### config.mk
export PLATFORM = asap7
export DESIGN_NAME = conv_x_stream_tx
export DESIGN_NICKNAME = d
export VERILOG_FILES = /design/src/rtl/conv_x_stream_tx.sv
export SDC_FILE = /design/constraint.sdc
export NUM_CORES = 1
export LEC_CHECK = 0
export BUFFER_PORTS_ARGS = -buffer_cell BUFx2_ASAP7_75t_R
export CAP_MARGIN = 20
export CORE_MARGIN = 2
export CORE_UTILIZATION = 57
export CORNER = BC
export DETAILED_ROUTE_END_ITERATION = 8
export PLACE_DENSITY = 0.85
export SLEW_MARGIN = 20
export SYNTH_ARGS = -nofsm -noshare
export SYNTH_HDL_FRONTEND = slang
export SYNTH_SLANG_ARGS = --single-unit
### constraint.sdc
# times in ps, capacitances in fF
create_clock -name clk -period 208 [get_ports clk]
set_input_delay 31.2 -clock clk [delete_from_list [all_inputs] [get_ports clk]]
set_output_delay 31.2 -clock clk [all_outputs]
set_load 1 [all_outputs]
### src/rtl/conv_x_stream_tx.sv
// conv_x_stream_tx: holds one LENX-word frame written by a host and streams it over valid/ready.
// Define CONV_TX_LAST_EN to add the m_last_x end-of-frame marker output.
module conv_x_stream_tx #(
  parameter int unsigned WIDTH = 11,
  parameter int unsigned LENX  = 30,
  parameter int unsigned ADDRX = 5
) (
  input  logic             clk,
  input  logic             reset,
  input  logic             wr_en,
  input  logic [ADDRX-1:0] wr_addr,
  input  logic [WIDTH-1:0] wr_data,
  input  logic             start,
  output logic             busy,
  output logic             done,
  output logic [WIDTH-1:0] m_data_out_x,
  output logic             m_valid_x,
`ifdef CONV_TX_LAST_EN
  output logic             m_last_x,
`endif
  input  logic             m_ready_x
);

  typedef enum logic [1:0] {IDLE, FETCH, SEND, DONE} state_t;

  localparam logic [ADDRX-1:0] LAST_ADDR = ADDRX'(LENX - 1);

  state_t           state_q, state_d;
  logic [WIDTH-1:0] buf_q [LENX];
  logic [WIDTH-1:0] rd_data_q;
  logic             rd_vld_q, rd_vld_d;
  logic             rd_last_q, rd_last_d;
  logic [ADDRX-1:0] ptr_q, ptr_d;
  logic             issued_all_q, issued_all_d;
  logic             out_valid_q, out_valid_d;
  logic             out_last_q, out_last_d;
  logic [WIDTH-1:0] out_data_q, out_data_d;
  logic             skid_valid_q, skid_valid_d;
  logic             skid_last_q, skid_last_d;
  logic [WIDTH-1:0] skid_data_q, skid_data_d;
  logic             active, wr_ok, pop, issue;

  assign active = (state_q == FETCH) || (state_q == SEND);
  assign wr_ok  = wr_en && !active && (32'(wr_addr) < LENX);

  always_ff @(posedge clk) begin
    if (wr_ok) buf_q[wr_addr] <= wr_data;
    if (issue) rd_data_q <= buf_q[ptr_q];
  end

  always_comb begin
    state_d      = state_q;
    out_valid_d  = out_valid_q;
    out_data_d   = out_data_q;
    out_last_d   = out_last_q;
    skid_valid_d = skid_valid_q;
    skid_data_d  = skid_data_q;
    skid_last_d  = skid_last_q;
    ptr_d        = ptr_q;
    issued_all_d = issued_all_q;
    pop          = out_valid_q && m_ready_x;

    // Output register refills from skid first, then from the read returning this cycle;
    // a read that cannot enter the output register parks in the skid.
    if (!out_valid_q || pop) begin
      if (skid_valid_q) begin
        out_valid_d  = 1'b1;
        out_data_d   = skid_data_q;
        out_last_d   = skid_last_q;
        skid_valid_d = rd_vld_q;
        skid_data_d  = rd_data_q;
        skid_last_d  = rd_last_q;
      end else begin
        out_valid_d = rd_vld_q;
        out_data_d  = rd_vld_q ? rd_data_q : '0;
        out_last_d  = rd_vld_q && rd_last_q;
      end
    end else if (rd_vld_q) begin
      skid_valid_d = 1'b1;
      skid_data_d  = rd_data_q;
      skid_last_d  = rd_last_q;
    end

    // Only launch a read if its data is guaranteed a slot next cycle even with ready low.
    issue     = active && !issued_all_q && !(out_valid_d && skid_valid_d);
    rd_vld_d  = issue;
    rd_last_d = issue && (ptr_q == LAST_ADDR);
    if (issue) begin
      if (ptr_q == LAST_ADDR) issued_all_d = 1'b1;
      else                    ptr_d = ptr_q + 1'b1;
    end

    case (state_q)
      IDLE:  if (start) state_d = FETCH;
      FETCH: state_d = SEND;
      SEND: begin
        if (pop && out_last_q) begin
          state_d      = DONE;
          ptr_d        = '0;
          issued_all_d = 1'b0;
        end
      end
      DONE:    state_d = start ? FETCH : IDLE;
      default: state_d = IDLE;
    endcase
  end

  always_ff @(posedge clk) begin
    if (!reset) begin
      state_q      <= IDLE;
      rd_vld_q     <= 1'b0;
      rd_last_q    <= 1'b0;
      ptr_q        <= '0;
      issued_all_q <= 1'b0;
      out_valid_q  <= 1'b0;
      out_data_q   <= '0;
      out_last_q   <= 1'b0;
      skid_valid_q <= 1'b0;
      skid_data_q  <= '0;
      skid_last_q  <= 1'b0;
    end else begin
      state_q      <= state_d;
      rd_vld_q     <= rd_vld_d;
      rd_last_q    <= rd_last_d;
      ptr_q        <= ptr_d;
      issued_all_q <= issued_all_d;
      out_valid_q  <= out_valid_d;
      out_data_q   <= out_data_d;
      out_last_q   <= out_last_d;
      skid_valid_q <= skid_valid_d;
      skid_data_q  <= skid_data_d;
      skid_last_q  <= skid_last_d;
    end
  end

  assign busy         = active;
  assign done         = (state_q == DONE);
  assign m_valid_x    = out_valid_q;
  assign m_data_out_x = out_data_q;
`ifdef CONV_TX_LAST_EN
  assign m_last_x     = out_last_q;
`endif

endmodule
# --- After elaboration in Yosys (flattened, before gate mapping) ---
# Memories as Yosys holds them, arrays and structs flattened. A register that Yosys moved wholly into a read port is not among the register bits.
# Index checks and enable logic that the tools add are counted.
classes:
  mux: 28
  n_eq_ne: 7
  magnitude_cmp: 1
  n_addsub: 1
  reduce_logical: 19
ops:
  columns: ["cell", "count"]
  rows:
  - ["$mux W11", 5]
  - ["$mux W5", 4]
  - ["$mux W1", 16]
  - ["$logic_and A1 B1 Y1", 9]
  - ["$pmux W2 S4", 1]
  - ["$add A5 B1 Y5 const B", 1]
  - ["$eq A5 B5 Y1 const B", 1]
  - ["$lt A5 B5 Y1 const B", 1]
  - ["$eq A2 B2 Y1 const B", 2]
  - ["$logic_not A1 Y1", 4]
  - ["$mux W2", 2]
  - ["$ne A2 B2 Y1 const B", 2]
  - ["$reduce_and A2 Y1", 2]
  - ["$eq A2 B1 Y1 const B", 1]
  - ["$logic_not A2 Y1", 1]
  - ["$logic_or A1 B1 Y1", 2]
  - ["$ne A2 B1 Y1 const B", 1]
  - ["$reduce_bool A2 Y1", 1]
totals:
  inputBits: 21
  n_memories: 1
  elab_cells: 68
  out_inout_bits: 14
  ram_bits: 330
  regBits: 36
mem_list:
  columns: ["memory", "words", "word_bits", "rd", "rd_clocked_by_memory_dff", "write_ports", "line_no", "source"]
  rows:
  - ["buf_q", 30, 11, 1, 1, 1, "29", "logic [WIDTH-1:0] buf_q [LENX];"]

# --- Logic depth before layout (Yosys ltp) ---
# Gate-level depths: netlist of run 1.
depth:
  ltp_word: 9
  mapped_depth: 8
  mapped_depth_nobuf: 6

# --- Worst setup path before layout of run 1 ---
# Ideal clock, no wire load.
synth_path:
  kind: "register to register"
  from: "register state_q[1]"
  to: "memory buf_q[2][1]"
  slack_ps: -20.0
  n_path_buf: 1
  arrival_time_ps: 212.9
  stages_incl_launch_ff: 8
  setup_time_ps: 15.1
  t_required_ps: 192.9
  synth_period_minus_slack_ps: 228.0
  cell_sequence: "DFFHQNx1 XNOR2x2 INVx4 OR5x1 OR4x2 BUFx6f NAND2x1 OA21x2"
synth_via:
  elab_chain_cells: 7
  elab_cells_between_ends: 8
  classes_between: "eq/ne (2); mux (2); reduce/logical (4)"
synth_rtl:
  columns: ["item", "line_no", "source"]
  rows:
  - ["from (decl)", "28", "state_t state_q, state_d;"]
  - ["from (signal assigned)", "122", "state_q <= state_d;"]
  - ["$eq A2 B1 Y1 / $eq A2 B2 Y1 (equally long branches)", "43", "assign active = (state_q == FETCH) || (state_q == SEND);"]
  - ["$logic_or A1 B1 Y1 *", "43", null]
  - ["named net busy", "14", "output logic busy,"]
  - ["$logic_not A1 Y1 *", "44", "assign wr_ok = wr_en && !active && (32'(wr_addr) < LENX);"]
  - ["$logic_and A1 B1 Y1 * (2 in series)", "44", null]
  - ["$mux W1 *", "47", "if (wr_ok) buf_q[wr_addr] <= wr_data;"]
  - ["$mux W1 (not written as such) *", "47", null]
  - ["to (decl)", "29", null]
# Mark *: on every way through the listed nets, which the timed path passes. The rest lies on a longest branch.

# --- Final worst setup path of run 1 ---
layout_path:
  from: "register state_q[1]"
  to: "memory buf_q[20][2]"
layout_via:
  elab_chain_cells: 7
  elab_cells_between_ends: 8
  classes_between: "eq/ne (2); mux (2); reduce/logical (4)"
layout_rtl:
  columns: ["item", "line_no"]
  rows:
  - ["$eq A2 B1 Y1 / $eq A2 B2 Y1 (equally long branches)", "43"]
  - ["$logic_or A1 B1 Y1 *", "43"]
  - ["$logic_not A1 Y1 *", "44"]
  - ["$logic_and A1 B1 Y1 * (2 in series)", "44"]
  - ["$mux W1 *", "47"]
  - ["$mux W1 (not written as such) *", "47"]
# Mark *: on every way between the ends. The rest lies on a longest branch, timed or not.

==> results of run 1 <==
==> metal layers <==
layer  global-route usage, %  part of all wire (%)
M6                         0                     0
M5                     1.481                   2.1
M3                     19.72                    48
M7                         0                     0
M2                     24.86                    35
M4                     2.934                    15
==> logic make-up after synthesis <==
logic type | after synthesis | share of synthesized area [%]
and+or+nand+nor | 670 | 23.37
AOI/OAI and AO/OA | 607 | 25.35
DFF | 377 | 43.32
buffers and inverters | 318 | 7.705
xor gates and xnor gates | 4 | 0.2528
==> final cells by class <==
class                           instances  area, um2
Timing Repair Buffer                  213      25.82
Inverter                              140      6.211
Clock buffer                           75      10.25
Multi-Input combinational cell       1287      128.4
Tap cell                              154      4.491
Sequential cell                       377      110.0
Fill cell                            1940      151.5
==> worst max-delay path by stage <==
stage               startpoint            to  slack (ps)  cells after the start
floorplan           state_q[1]   buf_q[2][1]         -18                      7
global placement    state_q[0]  rd_data_q[3]          -3                      6
detailed placement  state_q[0]  rd_data_q[3]          -8                      6
CTS                 state_q[1]          busy          -9                      4
global route        state_q[1]  buf_q[20][2]         -18                      9
finish              state_q[1]  buf_q[20][2]         -13                      9
==> cell usage after synthesis, types with 13 or more instances <==
library cell  instances
AOI22x1              21
INVx1               139
AND3x1               53
AO21x1              275
NOR2x1              200
OR3x1                45
DFFHQNx1            377
OA211x2             116
NAND2x1             266
BUFx2               162
OR2x2                14
BUFx3                13
OA21x2              141
AND2x2               63
==> through the flow <==
stage / hold slack [ps] / utilization [%] / setup slack [ps]
global route: -0.5557 / 65.30 / -18.18
finish: 3.800 / 65.30 / -12.75
global placement: 40.36 / 59.81 / -3.049
detailed placement: 40.61 / 59.81 / -8.023
floorplan: 34.72 / - / -17.90
CTS: 0.3057 / 62.82 / -8.899
==> sequential cells by signal, indices dropped and copies added, names as in the netlist <==
name	count
buf_q	330
m_data_out_x	11
rd_data_q	11
skid_data_q	11
ptr_q	5
state_q	2
issued_all_q	1
m_valid_x	1
out_last_q	1
rd_last_q	1
rd_vld_q	1
skid_last_q	1
skid_valid_q	1
==> timing repair <==
item,CTS,global route
hold buffers,10,1
gates resized for setup,24,137
endpoints found under the hold margin,62,1
setup buffers,4,14
cloned,8,38
pin swaps,5,26
endpoints found under the setup margin,21,177
==> worst register-to-register path, delay by kind of cell (launching register included) <==
kind / cells / stage delay [ps]
AO/OA/AOI/OAI: 1 / 16
flip-flops: 1 / 41
buffers and inverters: 4 / 65
XOR/XNOR: 1 / 28
AND/OR/NAND/NOR: 3 / 65
==> cells in the final DEF (no fill, tap or decap), drive strengths merged, types with 5 or more instances in the layout <==
master,instances
AND2,63
AND3,57
AND4,13
AO21,275
AO33,10
AOI211,11
AOI22,21
BUF,288
DFFHQN,377
INV,140
NAND2,267
NOR2,200
OA21,141
OA211,116
OA221,11
OA222,11
OAI21,5
OR2,14
OR3,45
OR4,8
==> power groups by stage <==
stage          combinational (mW)  sequential, mW  clock, mW
6_report                     2.83            4.43       2.15
5_1_grt                      2.92            4.47       2.23
4_1_cts                      2.60            4.42       2.14
3_5_place_dp                 2.56            4.49          0
3_3_place_gp                 2.53            4.49          0
2_1_floorplan                2.29            4.43          0
==> qor.csv, run 1 <==
stage,metric,value,unit
setup_path,criticalPathCategory,flip-flop to flip-flop,
power,p_comb_share,30.1,%
finish,final_cells,2246,
logic_synthesis,async_reset_ff_share,0,%
clocking,ctsHtreeMaxLevel,2,
route,first_pass_iters,4,
hold_path,hold_start,wr_data[3],
run_status,status,"complete, but fails checks",
logic_synthesis,yosys.area.top_type,DFFHQNx1,
sta,rsz0062_at_grt,yes,
logic_synthesis,ys_seq_area_share,43.32,%
placement,place_inst,2100,
route,drt_iter0_drc,532,
hold_path,hp-class,primary input to flip-flop,
floorplanning,coreArea,436.7,um2
clocking,cts_tree,done,
setup_path,arrival,291,ps
setup_path,path_buf_inv,4,
logic_synthesis,synth_cell_types,32,
route,routed_via_density,8.098,
finish,drive_gt1_share,34.27,%
logic_synthesis,synth_flop_cell,DFFHQNx1,
setup_path,cp_slowest_cell,DFFHQNx1,
logic_synthesis,synth-seq-cells,377,
finish,antenna_cells,0,
floorplanning,rows,77,
sta,relSlewSlack,64.15,%
power,p_switching,2.701,mW
logic_synthesis,post_synth_inst_count,1976,
sta,fin_crit,220.8,ps
global_route,gr-usage-all-layers,10.07,%
placement,placed_area,261.2,um2
global_route,grt_pass1_vias,15470,
power,total_power,9.413,mW
hold_path,hold_end,buf_q[11][3],
logic_synthesis,yosysTopAreaCellShare,43.32,%
sta,finalSetupViolCount,95,
setup_path,worstRegToRegCells,9,
sta,fmax,4530,MHz
clocking,cts.reportedPaths.clkPinSlew,13,ps
setup_path,cpMostUsedCell,BUFx3,
floorplanning,die_area,630.0,um2
global_route,grt_pass1_wl,8.373,mm
setup_path,path_cells,XNOR2x2 -> BUFx3 -> BUFx3 -> AND4x2 -> BUFx6f -> AND3x4 -> BUFx12f -> NOR2x1 -> AO21x1,
setup_path,r2r-end,buf_q[20][2],
route,route.detailed.drc,0,
clocking,cts_buffers,43,
route,drt_wl_total,5.923,mm
logic_synthesis,yosysWarnings,1,
clocking,ctsLongestPathBuffers,3,
hold_path,hold_depth,3,
power,peakVddDrop,0.009870,V
route,dr_wl_m4,912,um
finish,area_growth,12.38,%
setup_path,cp-end-kind,flip-flop,
route,routedWlPerCell,2.637,um
floorplanning,start_util,58.11,%
setup_path,crit_fanout,8,
finish,nNetsFinal,2083,
finish,fin_area,285.2,um2
clocking,clkLatencyLatePin,77,ps
setup_path,r2r_start,state_q[1],
sta,fin_ws,-12.75,ps
setup_path,cpPeakStageDelay,41,ps
logic_synthesis,synth_fp_nets,1997,
placement,dp_hpwl,3.654,mm
logic_synthesis,syn_area_per_cell,0.1284,um2
route,m3_wirelength,2.842,mm
route,ant_nets,0,
logic_synthesis,synth.area.top_cells,"DFFHQNx1 43%, AO21x1 9.5%, NAND2x1 9.2%",
global_route,grt_overflow,0,
floorplanning,ios,35,
setup_path,reg2reg_slack,-13,ps
sta,finalMaxSlewViolations,0,
logic_synthesis,syn_area,253.8,um2
setup_path,path_delay_family,buffers and inverters,
setup_path,critPathLaunchType,flip-flop,
run,max-cap-violations,0,
power,power_density,33010,mW/mm2
placement,gp_congestion,0.6123,
floorplanning,die_x,25.10,um
sta,finClkSkew,6.399,ps
setup_path,crit_required,278,ps
power,p_sw_share,28.70,%
sta,worst_slew_pin_slew,114.7,ps
power,cellInternalPower,6.712,mW
clocking,clock-root-buffer,BUFx4,
route,m2_length,2.045,mm
global_route,grt_max_degree,31,
sta,finalCritPeriodShare,106.1,%
power,p_seq_share,47.1,%
sta,final_hold_viol_count,0,
sta,fin_tns_setup,-581.5,ps
power,pwr-share-clk,22.8,%
floorplanning,die_h,25.10,um
power,p_leak,198.4,nW
clocking,clock_sinks,377,
run_status,violations,negative setup slack,
placement,port_buffers,34,
route,routed-via-count,18190,
Note: power is estimated with default switching activity, not from simulation.
==> run 2: changes to the inputs <==
- CORE_UTILIZATION: 57 -> 55
- PLACE_DENSITY: 0.85 -> 0.82
==> qor.csv, run 2 (synthesis gave the netlist of run 1 again) <==
stage,metric,value,unit,change
placement,port_buffers,34,,unchanged
global_route,grt_max_degree,34,,was 31
finish,area_growth,8.900,%,was 12.38%
setup_path,r2r-end,buf_q[2][9],,was buf_q[20][2]
hold_path,hold_start,wr_data[10],,was wr_data[3]
route,routed_via_density,8.078,,was 8.098
finish,largest_reg_flops,330,,unchanged
setup_path,reg2reg_slack,-9,ps,was -13 ps
clocking,clock_sinks,377,,unchanged
floorplanning,die_area,649.2,um2,was 630.0 um2
floorplanning,die_h,25.48,um,was 25.10 um
route,drt_wl_total,5.564,mm,was 5.923 mm
route,first_pass_iters,4,,unchanged
finish,fillerInstances,2098,,"was 1,940"
hold_path,hold_depth,2,,was 3
hold_path,hp-class,primary input to flip-flop,,unchanged
power,total_power,9.227,mW,was 9.413 mW
power,peakVddDrop,0.01195,V,was 0.009870 V
global_route,use_m4,2.290,%,was 2.934%
floorplanning,rows,78,,was 77
global_route,gr-usage-all-layers,9.664,%,was 10.07%
clocking,ctsHtreeMaxLevel,1,,was 2
floorplanning,start_util,56.35,%,was 58.11%
setup_path,crit_required,269,ps,was 278 ps
global_route,grt_pass1_vias,15310,,"was 15,470"
finish,antenna_cells,0,,unchanged
clocking,clock-root-buffer,BUFx8,,was BUFx4
power,power_density,33390,mW/mm2,"was 33,010 mW/mm2"
global_route,grt_pass1_wl,8.274,mm,was 8.373 mm
clocking,cts.reportedPaths.clkPinSlew,15,ps,was 13 ps
floorplanning,ios,35,,unchanged
global_route,m3_usage,19.10,%,was 19.72%
finish,final_cells,2172,,"was 2,246"
run_status,status,"complete, but fails checks",,unchanged
global_route,m2_usage,24.46,%,was 24.86%
route,route.detailed.drc,0,,unchanged
setup_path,arrival,277,ps,was 291 ps
placement,dp_hpwl,3.723,mm,was 3.654 mm
sta,worst_slew_pin_slew,107.6,ps,was 114.7 ps
global_route,top_usage_layer,M2,,unchanged
setup_path,r2r_start,state_q[1],,unchanged
finish,final_cell_mix,"376 x DFFHQNx1, 275 x AO21x1, 253 x NAND2x1, 194 x NOR2x1, 141 x OA21x2",,"was 376 x DFFHQNx1, 275 x AO21x1, 243 x NAND2x1, 198 x NOR2x1, 141 x OA21x2"
sta,finalSetupViolCount,52,,was 95
run,max-cap-violations,0,,unchanged
finish,layout_commonest_cell,DFFHQNx1,,unchanged
global_route,grt_overflow,0,,unchanged
sta,final_hold_viol_count,0,,unchanged
route,ant_nets,0,,unchanged
finish,drive_gt1_share,31.10,%,was 34.27%
sta,fin_ws,-8.786,ps,was -12.75 ps
clocking,cts_buffers,20,,was 43
finish,nNetsFinal,2024,,"was 2,083"
clocking,cts_tree,done,,unchanged
clocking,clkLatencyLatePin,72,ps,was 77 ps
setup_path,crit_fanout,6,,was 8
setup_path,critPathLaunchType,flip-flop,,unchanged
sta,rsz0062_at_grt,yes,,unchanged
sta,relSlewSlack,66.37,%,was 64.15%
setup_path,criticalPathCategory,flip-flop to flip-flop,,unchanged
run_status,violations,negative setup slack,,unchanged
route,drt_iter0_drc,526,,was 532
placement,gp_congestion,0.5970,,was 0.6123
floorplanning,die_x,25.48,um,was 25.10 um
hold_path,hold_end,buf_q[28][10],,was buf_q[11][3]
sta,fmax,4613,MHz,was 4530 MHz
route,routedWlPerCell,2.562,um,was 2.637 um
floorplanning,coreArea,450.3,um2,was 436.7 um2
finish,top_register,buf_q,,unchanged
sta,finalMaxSlewViolations,0,,unchanged
sta,finalCritPeriodShare,104.2,%,was 106.1%
setup_path,cp-end-kind,flip-flop,,unchanged
route,routed-via-count,17550,,"was 18,190"
sta,finClkSkew,7.650,ps,was 6.399 ps
power,p_leak,188.0,nW,was 198.4 nW
sta,fin_crit,216.8,ps,was 220.8 ps
placement,place_inst,2109,,"was 2,100"
clocking,ctsLongestPathBuffers,3,,unchanged
setup_path,worstRegToRegCells,7,,was 9
-- run 2: cell type report --
cell class / instances / area [um2] / share of cell area [%]
multi-input combinational: 1283 / 126.6 / 45.81
sequential: 377 / 110.0 / 39.79
timing repair buffer: 181 / 20.18 / 7.302
clock buffer: 28 / 7.990 / 2.891
inverter: 140 / 6.182 / 2.237
tap: 156 / 4.549 / 1.646
clock inverter: 7 / 0.8894 / 0.3218
-- run 2: through the flow --
step	utilization [%]	worst slack (ps)	area (um2)	hold WS, ps	setup TNS [ps]
6_report	61.36	-8.786	276.3	3.879	-159.2
5_1_grt	61.36	-11.01	276.3	0.02932	-311.3
4_1_cts	60.55	-5.580	272.7	0.9492	-8.202
3_5_place_dp	58.21	-7.117	262.2	40.45	-115.3
3_3_place_gp	58.21	-7.591	262.2	40.28	-35.34
2_1_floorplan	-	-17.90	255.4	34.72	-687.6
-- run 2: worst max-delay path by stage --
| stage | start | to | slack (ps) | cells past startpoint |
|---|---|---|---|---|
| floorplan | state_q[1] | buf_q[2][1] | -18 | 7 |
| global placement | ptr_q[0] | rd_data_q[6] | -8 | 7 |
| detailed placement | ptr_q[0] | rd_data_q[2] | -7 | 7 |
| CTS | state_q[1] | busy | -6 | 4 |
| global route | state_q[1] | buf_q[2][2] | -11 | 7 |
| finish | state_q[1] | buf_q[2][9] | -9 | 7 |
-- run 2: worst max-delay path, cell delays in order (launching register included) --
cell and delay [ps]:
DFFHQNx1 42, XNOR2x2 30, INVx4 9, OR5x1 38, OR4x2 39, BUFx6f 20
NAND2x1 9, OA21x2 16
-- run 2: metal layers --
metal	wire [um]	part of all wire, %
M7	0	0
M6	0	0
M5	62	1.1
M4	699	13
M3	2649	48
M2	2153	39
-- run 2: what timing repair did --
item / in CTS / in global routing
pin swaps: 2 / 8
hold endpoints to repair: 16 / 1
endpoints found under the setup margin: 22 / 123
gates resized for setup: 16 / 54
hold buffers: 8 / 1
gates cloned: 0 / 13
setup buffers: 2 / 4
-- run 2: power breakdown --
group | internal [mW] | switching [mW] | total [mW]
clock network | 1.11 | 1.00 | 2.11
registers | 3.89 | 0.526 | 4.42
logic | 1.53 | 1.16 | 2.69
==> run 3: changes to the inputs <==
- RECOVER_POWER: default -> 100
==> qor.csv, run 3 (synthesis gave the netlist of run 1 again) <==
stage,metric,value,unit,change
setup_path,path_cells,XNOR2x2 -> INVx4 -> OR5x1 -> OR4x2 -> BUFx6f -> NAND2x1 -> OA21x2,,unchanged
finish,fillerInstances,2098,,unchanged
sta,fin_ws,-8.798,ps,was -8.786 ps
floorplanning,rows,78,,unchanged
setup_path,path_buf_inv,2,,unchanged
setup_path,criticalPathCategory,flip-flop to flip-flop,,unchanged
sta,rsz0062_at_grt,yes,,unchanged
sta,final_hold_viol_count,0,,unchanged
route,drt_iter0_drc,526,,unchanged
placement,gp_congestion,0.5970,,unchanged
clocking,clock_sinks,377,,unchanged
setup_path,crit_fanout,6,,unchanged
finish,multiInputGateArea,126.6,um2,unchanged
power,p_leak,188.0,nW,unchanged
setup_path,crit_required,269,ps,about the same
finish,largest_reg_flops,330,,unchanged
route,m2_length,2.153,mm,unchanged
sta,relSlewSlack,66.37,%,unchanged
clocking,clkLatencyLatePin,72,ps,about the same
finish,final_cell_mix,"376 x DFFHQNx1, 275 x AO21x1, 253 x NAND2x1, 194 x NOR2x1, 141 x OA21x2",,unchanged
clocking,ctsHtreeMaxLevel,1,,unchanged
sta,fmax,4613,MHz,about the same
sta,finalCritPeriodShare,104.2,%,about the same
finish,layout_commonest_cell,DFFHQNx1,,unchanged
finish,drive_gt1_share,31.10,%,unchanged
clocking,clock-root-buffer,BUFx8,,unchanged
floorplanning,die_h,25.48,um,unchanged
setup_path,cp_slowest_cell,DFFHQNx1,,unchanged
sta,finalSetupViolCount,52,,unchanged
finish,seq_area,110.0,um2,unchanged
run_status,violations,negative setup slack,,unchanged
route,m3_wirelength,2.650,mm,was 2.649 mm
setup_path,cp-end-kind,flip-flop,,unchanged
hold_path,hp-class,primary input to flip-flop,,unchanged
sta,finalMaxSlewViolations,0,,unchanged
sta,fin_crit,216.8,ps,about the same
power,total_power,9.227,mW,about the same
clocking,ctsLongestPathBuffers,3,,unchanged
floorplanning,die_x,25.48,um,unchanged
run_status,status,"complete, but fails checks",,unchanged
finish,final_cells,2172,,unchanged
finish,top_register,buf_q,,unchanged
run,max-cap-violations,0,,unchanged
sta,worst_slew_pin_slew,107.6,ps,unchanged
route,dr_wl_m4,699,um,unchanged
route,drt_wl_total,5.565,mm,was 5.564 mm
clocking,cts_tree,done,,unchanged
finish,antenna_cells,0,,unchanged
global_route,top_usage_layer,M2,,unchanged
finish,nNetsFinal,2024,,unchanged
route,first_pass_iters,4,,unchanged
route,routed_via_density,8.079,,was 8.078
global_route,gr-usage-all-layers,9.664,%,unchanged
placement,place_inst,2109,,unchanged
placement,dp_hpwl,3.723,mm,unchanged
route,routed-via-count,17550,,about the same
global_route,m3_usage,19.10,%,unchanged
floorplanning,coreArea,450.3,um2,unchanged
floorplanning,start_util,56.35,%,unchanged
setup_path,critPathLaunchType,flip-flop,,unchanged
global_route,m2_usage,24.46,%,unchanged
global_route,grt_overflow,0,,unchanged
setup_path,arrival,277,ps,about the same
power,power_density,33390,mW/mm2,about the same
route,ant_nets,0,,unchanged
global_route,use_m4,2.290,%,unchanged
global_route,grt_max_degree,34,,unchanged
floorplanning,die_area,649.2,um2,unchanged
clocking,cts.reportedPaths.clkPinSlew,15,ps,about the same
global_route,grt_pass1_wl,8.274,mm,unchanged
route,route.detailed.drc,0,,unchanged
clocking,cts_buffers,20,,unchanged
setup_path,cpPeakStageDelay,42,ps,about the same
placement,port_buffers,34,,unchanged
route,routedWlPerCell,2.562,um,about the same
global_route,grt_pass1_vias,15310,,unchanged
floorplanning,ios,35,,unchanged
sta,finClkSkew,7.648,ps,was 7.650 ps
finish,area_growth,8.900,%,unchanged
power,peakVddDrop,0.01195,V,about the same
setup_path,path_delay_family,simple AND/OR/NAND/NOR gates,,unchanged
## run 3: cell counts in the layout (fill, tap and decap cells not counted)
No cell type changed its count.
## run 3: timing repair
item | 4_1_cts | 5_1_grt
cloned | 0 | 13
pin swaps | 2 | 8
setup endpoints to repair | 22 | 123
resized for setup | 16 | 54
setup buffers | 2 | 4
endpoints found under the hold margin | 16 | 1
hold buffers | 8 | 1
## run 3: routing by layer
metal | vias up | part of all wire [%]
M7 | - | 0
M6 | 0 | 0
M5 | 0 | 1.1
M4 | 55 | 13
M3 | 1200 | 48
M2 | 9614 | 39
M1 | 6679 | -
## run 3: cell type report
type | count | area share [%]
Timing Repair Buffer | 181 | 7.302
Multi-Input combinational cell | 1283 | 45.81
Tap cell | 156 | 1.646
Clock inverter | 7 | 0.3218
Clock buffer | 28 | 2.891
Sequential cell | 377 | 39.79
Inverter | 140 | 2.237
## run 3: per-stage QoR
stage / TNS, ps / instance area, um2 / utilization, % / setup WS (ps) / hold slack [ps]
2_1_floorplan: -687.6 / 255.4 / - / -17.90 / 34.72
4_1_cts: -8.202 / 272.7 / 60.55 / -5.580 / 0.9492
3_3_place_gp: -35.34 / 262.2 / 58.21 / -7.591 / 40.28
3_5_place_dp: -115.3 / 262.2 / 58.21 / -7.117 / 40.45
6_report: -159.7 / 276.3 / 61.36 / -8.798 / 3.879
5_1_grt: -311.3 / 276.3 / 61.36 / -11.01 / 0.02932
## run 3: worst register-to-register path: cells and delay by family, from the launching register on
| family | cells | stage delay (ps) |
|---|---|---|
| simple gates | 3 | 89 |
| flops | 1 | 42 |
| buf+inv | 2 | 31 |
| xor+xnor | 1 | 30 |
| compound gates | 1 | 17 |
## run 3: power by group
part           total, mW  switching [mW]  leakage [nW]  internal, mW
combinational       2.69            1.16           125          1.53
sequential          4.42           0.526          54.8          3.89
clock               2.11            1.00          8.52          1.11
total               9.23            2.69           188          6.54
## run 3: worst paths after layout
| check | startpoint | end | slack (ps) | cells after the start |
|---|---|---|---|---|
| worst max-delay path | state_q[1] | buf_q[2][9] | -9 | 7 |
| worst min-delay path | wr_data[10] | buf_q[28][10] | 4 | 2 |
| worst max register to register | state_q[1] | buf_q[2][9] | -9 | 7 |
| worst min register to register | m_data_out_x[7] | m_data_out_x[7] | 41 | 1 |
